`config.mk`:
```
export PLATFORM = asap7
export DESIGN_NAME = counting_sched
export DESIGN_NICKNAME = d
export VERILOG_FILES = /design/src/rtl/counting_pkg.sv /design/src/rtl/counting_step.sv /design/src/rtl/counting_sched.sv
export SDC_FILE = /design/constraint.sdc
export NUM_CORES = 1
export LEC_CHECK = 0
export ABC_AREA = 1
export BUFFER_PORTS_ARGS = -buffer_cell BUFx2_ASAP7_75t_R
export CORE_MARGIN = 1
export CORE_UTILIZATION = 50
export CORNER = BC
export CTS_BUF_LIST = BUFx16f_ASAP7_75t_R
export DETAILED_ROUTE_END_ITERATION = 10
export GPL_ROUTABILITY_DRIVEN = 0
export GPL_TIMING_DRIVEN = 0
export MAX_ROUTING_LAYER = M5
export PLACE_DENSITY = 0.84
export REMOVE_ABC_BUFFERS = 1
export SYNTH_ARGS = -nofsm -noshare
export SYNTH_HDL_FRONTEND = slang
export SYNTH_SLANG_ARGS = --single-unit
```
`constraint.sdc`:
```
# times in ps, capacitances in fF
create_clock -name clk -period 386 [get_ports clk]
set_clock_uncertainty 15 [all_clocks]
set_input_delay 38.6 -clock clk [delete_from_list [all_inputs] [get_ports clk]]
set_output_delay 38.6 -clock clk [all_outputs]
set_load 3 [all_outputs]
```
`src/rtl/counting_pkg.sv`:
```
// Shared types and constants for the round-robin "1,2,3" sequence detector
// (counting_sched and counting_step).
package counting_pkg;

   typedef enum logic [1:0] {
      S0 = 2'b00,
      S1 = 2'b01,
      S2 = 2'b10,
      S3 = 2'b11
   } state_e;

   localparam logic [1:0] SYM1 = 2'd1;
   localparam logic [1:0] SYM2 = 2'd2;
   localparam logic [1:0] SYM3 = 2'd3;

   // Modular add for channel indices; both operands are already below n.
   function automatic int wrap_add(input int a, input int b, input int n);
      int s;
      s = a + b;
      return (s >= n) ? s - n : s;
   endfunction

endpackage

```
`src/rtl/counting_step.sv`:
```
// Combinational next-state function of the shared "1,2,3" detector.
// hit_o flags a transition into S3.
module counting_step
   import counting_pkg::*;
(
   input  state_e     state_i,
   input  logic [1:0] num_i,
   output state_e     next_o,
   output logic       hit_o
);

   always_comb begin
      // NOTE: default assigned first so no path leaves next_o unassigned (no latch).
      next_o = S0;
      case (state_i)
         S0: if (num_i == SYM1) next_o = S1;
         S1: begin
            if (num_i == SYM1)      next_o = S1;
            else if (num_i == SYM2) next_o = S2;
         end
         S2: begin
            if (num_i == SYM3)      next_o = S3;
            else if (num_i == SYM1) next_o = S1;
         end
         S3: if (num_i == SYM1) next_o = S1;
         default: next_o = S0;
      endcase
   end

   assign hit_o = (next_o == S3);

endmodule

```
`src/rtl/counting_sched.sv`:
```
// Round-robin scheduler sharing one "1,2,3" detector among NCH channels.
// Optional per-channel saturating hit counters when COUNTING_HIT_CNT_EN is defined.
module counting_sched
   import counting_pkg::*;
#(
   parameter  int NCH   = 4,
   parameter  int CNT_W = 8,
   localparam int CW    = $clog2(NCH)
) (
   input  logic             clk,
   input  logic             rst_n,
   input  logic [NCH-1:0]   req_valid,
   input  logic [2*NCH-1:0] req_num,
   output logic [NCH-1:0]   req_ready,
   input  logic             clr_valid,
   input  logic [CW-1:0]    clr_ch,
   output logic             hit_valid,
   output logic [CW-1:0]    hit_ch
`ifdef COUNTING_HIT_CNT_EN
   ,
   input  logic [CW-1:0]    cnt_sel,
   output logic [CNT_W-1:0] cnt_rdata
`endif
);

   if (NCH < 2 || NCH > 16 || CNT_W < 1) begin : g_param_check
      $error("counting_sched: NCH must be 2..16 and CNT_W >= 1");
   end

   state_e           state_q [NCH];
   state_e           state_d [NCH];
   logic [CW-1:0]    rr_ptr_q, rr_ptr_d;
   logic             hit_valid_q, hit_valid_d;
   logic [CW-1:0]    hit_ch_q, hit_ch_d;

   logic             clr_en;
   logic [NCH-1:0]   clr_mask, avail, grant_oh;
   logic [1:0]       sym_arr [NCH];
   logic [CW-1:0]    arb_idx, grant_ch;
   logic             grant_any;
   logic [1:0]       grant_sym;
   state_e           step_next;
   logic             step_hit;

   assign clr_en = clr_valid && (int'(clr_ch) < NCH);

   always_comb begin
      clr_mask = '0;
      if (clr_en) clr_mask[clr_ch] = 1'b1;
   end

   assign avail = req_valid & ~clr_mask;

   always_comb begin
      for (int i = 0; i < NCH; i++) sym_arr[i] = req_num[2*i +: 2];
   end

   // First qualifying channel at or after rr_ptr, wrapping around.
   always_comb begin
      grant_any = 1'b0;
      grant_ch  = '0;
      grant_oh  = '0;
      arb_idx   = '0;
      for (int k = 0; k < NCH; k++) begin
         arb_idx = CW'(wrap_add(int'(rr_ptr_q), k, NCH));
         if (!grant_any && avail[arb_idx]) begin
            grant_any         = 1'b1;
            grant_ch          = arb_idx;
            grant_oh[arb_idx] = 1'b1;
         end
      end
   end

   assign grant_sym = sym_arr[grant_ch];
   assign req_ready = rst_n ? grant_oh : '0;

   counting_step u_step (
      .state_i (state_q[grant_ch]),
      .num_i   (grant_sym),
      .next_o  (step_next),
      .hit_o   (step_hit)
   );

   always_comb begin
      state_d     = state_q;
      rr_ptr_d    = rr_ptr_q;
      hit_valid_d = grant_any && step_hit;
      hit_ch_d    = hit_ch_q;
      if (grant_any) begin
         state_d[grant_ch] = step_next;
         rr_ptr_d          = CW'(wrap_add(int'(grant_ch), 1, NCH));
         if (step_hit) hit_ch_d = grant_ch;
      end
      if (clr_en) state_d[clr_ch] = S0;
   end

   always_ff @(posedge clk) begin
      if (!rst_n) begin
         // NOTE: the state array is reset because every channel must restart in S0.
         for (int i = 0; i < NCH; i++) state_q[i] <= S0;
         rr_ptr_q    <= '0;
         hit_valid_q <= 1'b0;
         hit_ch_q    <= '0;
      end else begin
         // NOTE: non-blocking for all registered state; blocking only in always_comb.
         state_q     <= state_d;
         rr_ptr_q    <= rr_ptr_d;
         hit_valid_q <= hit_valid_d;
         hit_ch_q    <= hit_ch_d;
      end
   end

   assign hit_valid = hit_valid_q;
   assign hit_ch    = hit_ch_q;

`ifdef COUNTING_HIT_CNT_EN
   logic [CNT_W-1:0] cnt_q [NCH];
   logic [CNT_W-1:0] cnt_d [NCH];

   // Saturating count; a cleared channel is never granted in the same cycle.
   always_comb begin
      cnt_d = cnt_q;
      if (grant_any && step_hit && (cnt_q[grant_ch] != '1))
         cnt_d[grant_ch] = cnt_q[grant_ch] + 1'b1;
      if (clr_en) cnt_d[clr_ch] = '0;
   end

   always_ff @(posedge clk) begin
      if (!rst_n) begin
         for (int i = 0; i < NCH; i++) cnt_q[i] <= '0;
      end else begin
         cnt_q <= cnt_d;
      end
   end

   assign cnt_rdata = (int'(cnt_sel) < NCH) ? cnt_q[cnt_sel] : '0;
`endif

endmodule

```
==> results <==
- The run finished with clean final reports.
- After detailed routing, the total wire length is between 400 and 500 microns.
- For this design the top-level I/O count stands at 24.
- Of the available clock period, the critical path in the final layout requires 0.928.
- The worst-case setup margin in the final layout is 27.6 ps.
- The compound-cell area share of the yosys netlist came to 0.345.
- The synthesized design spends more area on one cell type than any other, namely AOI21x1.
- The family with the most delay on the worst path is simple AND/OR/NAND/NOR gates.
- In this run the tool buffered the top-level ports with 23 buffer cells.
- The number of global-route vias before repair is approximately 1900.
- For this run, the detailed router's first-pass iteration total came to 2.
- At the worst endpoint, the arrival time is 305 ps.
- In the final timing run, aggregate negative setup slack is 0 ps.
- The maximum clock rate is 2.79 GHz.
- The max-slew violation total from the final report was 0.
- The tightest hold path in the finished design has a slack of 22.7 ps.
- Of the total synthesized cell area, the portion taken by AND, OR, NAND and NOR gates is 0.375.
- The signal on the critical path passes through XOR2x2, INVx2, OAI21x1, NAND2x1, NAND2x2, OAI21x1, NAND2x1, NAND2x2, NOR2x1, AND2x2, BUFx2.
- The remaining global-route overflow is 0.
- The overall global routing resource usage is 0.0951.
- STA classifies the critical path endpoint as an output pin.
- The number of placement rows is 25.
- The portion of synthesized cell area occupied by the leading cell type is 0.204.
- The clock tree from TritonCTS is done.
- In this run, distinct cell masters in the synthesized netlist total 20.
- The cell count after placement is 295.
- The startpoint type of the worst setup path is a register.
- For this run, the number of Yosys warnings is 1.
- By area, the combinational part of the netlist is dominated by simple AND/OR/NAND/NOR gates.
- For this design the static power due to leakage is approximately 17 nW.
- In the routed design, unresolved DRC markers number 0.
- The detailed router finished its first iteration with 36 violations.
- The per-cell routed wire length is 1.50 microns.
- The transition at the pin with the smallest max-transition slack is between 150 and 200 ps.
- The pin count of the biggest net entering global routing is 17.
- The count of maximum capacitance violations is 0.
- Of the cells placed in the final design, the portion with a size suffix greater than 1 is 0.192.
- The area occupied by registers is 3.81 sq um.
- The most critical setup path has its startpoint at rr_ptr_q[0].
- Subtracting the final worst setup slack from the clock period gives 358 ps.
- For this run, the number of standard cells in the final layout without fillers is 305.
- Among all stages on the critical path, the largest delay is contributed by DFFHQNx2.
- The number of buffers and inverters on the critical path is 2.
- In this run the clock root is driven by a BUFx16f.
- The largest driver fanout on the critical path is 13.
- The M3 wire length is about 230 microns.
- The clock-pin transition on the worst setup and hold timing paths is 7 ps.
- In the routed layout, each cell is associated on average with a via count of 6.36.
- After detailed routing, the wire length on M2 is 183 microns.
- The critical path ends at req_ready[0].
- The layer with the highest usage is M2.
- The layout has ~280 filler cells.
- The area enclosed by the die boundary is 82.7 sq um.
- Overall power consumption after layout is estimated at 0.819 mW.
- The top cell types in the final layout, fill and taps aside, are AOI21x1 (44), INVx1 (33), NAND2x1 (32).
- The number of clock buffers added by TritonCTS is 3.
- In the global route stage, M4 resource usage came out at 0.0186.
- The overall via count from detail_route is 1939.
- The number of buffers added to fix hold violations after cts is 0.
- In this run the number of cells on the critical path is 11.
- The synthesized instance count is 233.
- Leaving out fill and tap cells, the most frequent cell in the layout is AOI21x1.
- Ranked by total cell area, the synthesized netlist is headed by AOI21x1 (20%), DFFHQNx1 (15%), NAND2x1 (11%), OAI21x1 (11%), NOR2x1 (10%).
- The cell count of the worst reg-to-reg path is 13.
- In this run the worst hold path is classified as input port to register.
- The footprint of the multi-input gates is 18.5 sq um.
- The chip height is between 9 and 10 microns.
- The worst register-to-register path ends at state_q[1].
- For this run, global-route usage on M2 was measured as 0.162.
- CTS built an H-tree with a depth of 1.
- The pre-CTS setup slack is -82.6 ps.
- The detailed placer's ending HPWL is roughly 360 microns.
- The area growth from synthesis to layout is 14.0%.
- VDD sags by at most 5.34 mV.
- Of the total synthesized cell area, the portion taken by XOR and XNOR cells is 0.00637.
- The repair_antennas step left the layout with diodes totalling 0.
- Of the total synthesized cell area, the portion taken by full adders, half adders and majority gates is 0.
- The count of antenna-violating nets left after detailed routing is 0.
- The mean post-synth cell area is 0.108 sq um.
- In this run the critical register-to-register path is launched from rr_ptr_q[0].
- The critical path is of the register to output pin type.
- The final count of negative-setup-slack endpoints is 0.
- The later pin in the worst-skew pair is clocked with a latency of 28 ps.
- For flop-to-flop paths, the worst setup slack is approximately 34 ps.
- In the final design database the tool counted 273 nets.
- The core box area is 47.4 sq um.
- After synthesis the cells add up to between 20 and 30 sq um.
- STA puts the critical path data required time at 332 ps.
- The share of the Yosys chip area taken by registers is 0.151.
- Setup repair after global routing left no endpoint under its margin.
- The clock passes through at most 2 buffers.
- The max-slew headroom at the worst pin is 0.512.
- The starting utilization of the core area is 0.531.
- The sum of M4 wire segment lengths after detailed routing is 24 microns.
- The M3 routing resource usage after global routing is 0.154.
- The largest incremental delay on the critical path is 48 ps.
- The number of clock sinks is 13.
- The number of storage elements in the synthesis netlist is 13.
- The width of the die is 9.09 microns.
- The first global-routing pass estimated 783 microns of wire.
- The number of endpoints with negative hold slack in the final report is 0.
- Dividing total power by cell area gives a power density of 28600 mW/mm^2.
## timing repair
item                                    CTS  global route
gates resized for setup                   2             0
pin swaps                                 1             0
endpoints found under the setup margin   16             3
cloned                                    1             0
hold endpoints to repair                  0             0
setup buffers                             3             2
## final cells by class
cell class,instances,area share
Clock inverter,1,0.00203
Timing Repair Buffer,28,0.0737
Tap cell,50,0.0508
Inverter,39,0.0640
Clock buffer,3,0.0335
Sequential cell,13,0.133
Multi-Input combinational cell,171,0.643
## stage by stage
step	util	instance area [sq um]
final	0.606	28.7
after global routing	0.606	28.7
after CTS	0.602	28.5
after detailed placement	0.571	27.0
after global placement	0.571	27.0
after floorplan	-	23.9
## kinds of logic after synthesis
kind of cell              Yosys count
and+or+nand+nor                    92
AOI/OAI and AO/OA                  77
buffers and inverters              50
DFF                                13
xor gates and xnor gates            1
## worst min-delay path by stage
stage / cells after the start / start / end
2_1_floorplan: 1 / rst_n / hit_valid
3_3_place_gp: 3 / hit_ch[1] / hit_ch[1]
3_5_place_dp: 3 / hit_ch[1] / hit_ch[1]
4_1_cts: 2 / rst_n / hit_valid
5_1_grt: 2 / rst_n / hit_valid
6_report: 2 / rst_n / hit_valid
## Yosys cell counts (all sizes together)
cell type	number
NOR3	1
DFFHQN	13
AND3	6
NOR2	32
AO21	10
NAND3	14
NAND2	36
OAI21	23
XOR2	1
BUF	11
INV	39
AOI21	44
AND2	3
## power breakdown
| group | leakage (nW) | switching (mW) | total [mW] | internal (mW) |
|---|---|---|---|---|
| Clock | 1.01 | 0.0243 | 0.0959 | 0.0716 |
| Sequential | 2.16 | 0.0152 | 0.0959 | 0.0808 |
| Combinational | 13.4 | 0.438 | 0.628 | 0.190 |
## metal layers
metal,vias to the layer above,share of wire
M5,0,0.037
M2,1054,0.40
M6,0,0
M4,21,0.052
M1,792,-
M3,72,0.51
M7,-,0
## flip-flops by register name, summed over array words and instances (netlist names)
register,cells
state_q,8
hit_ch,2
rr_ptr_q,2
hit_valid,1
No activity file was read; power rests on OpenSTA's default activity.
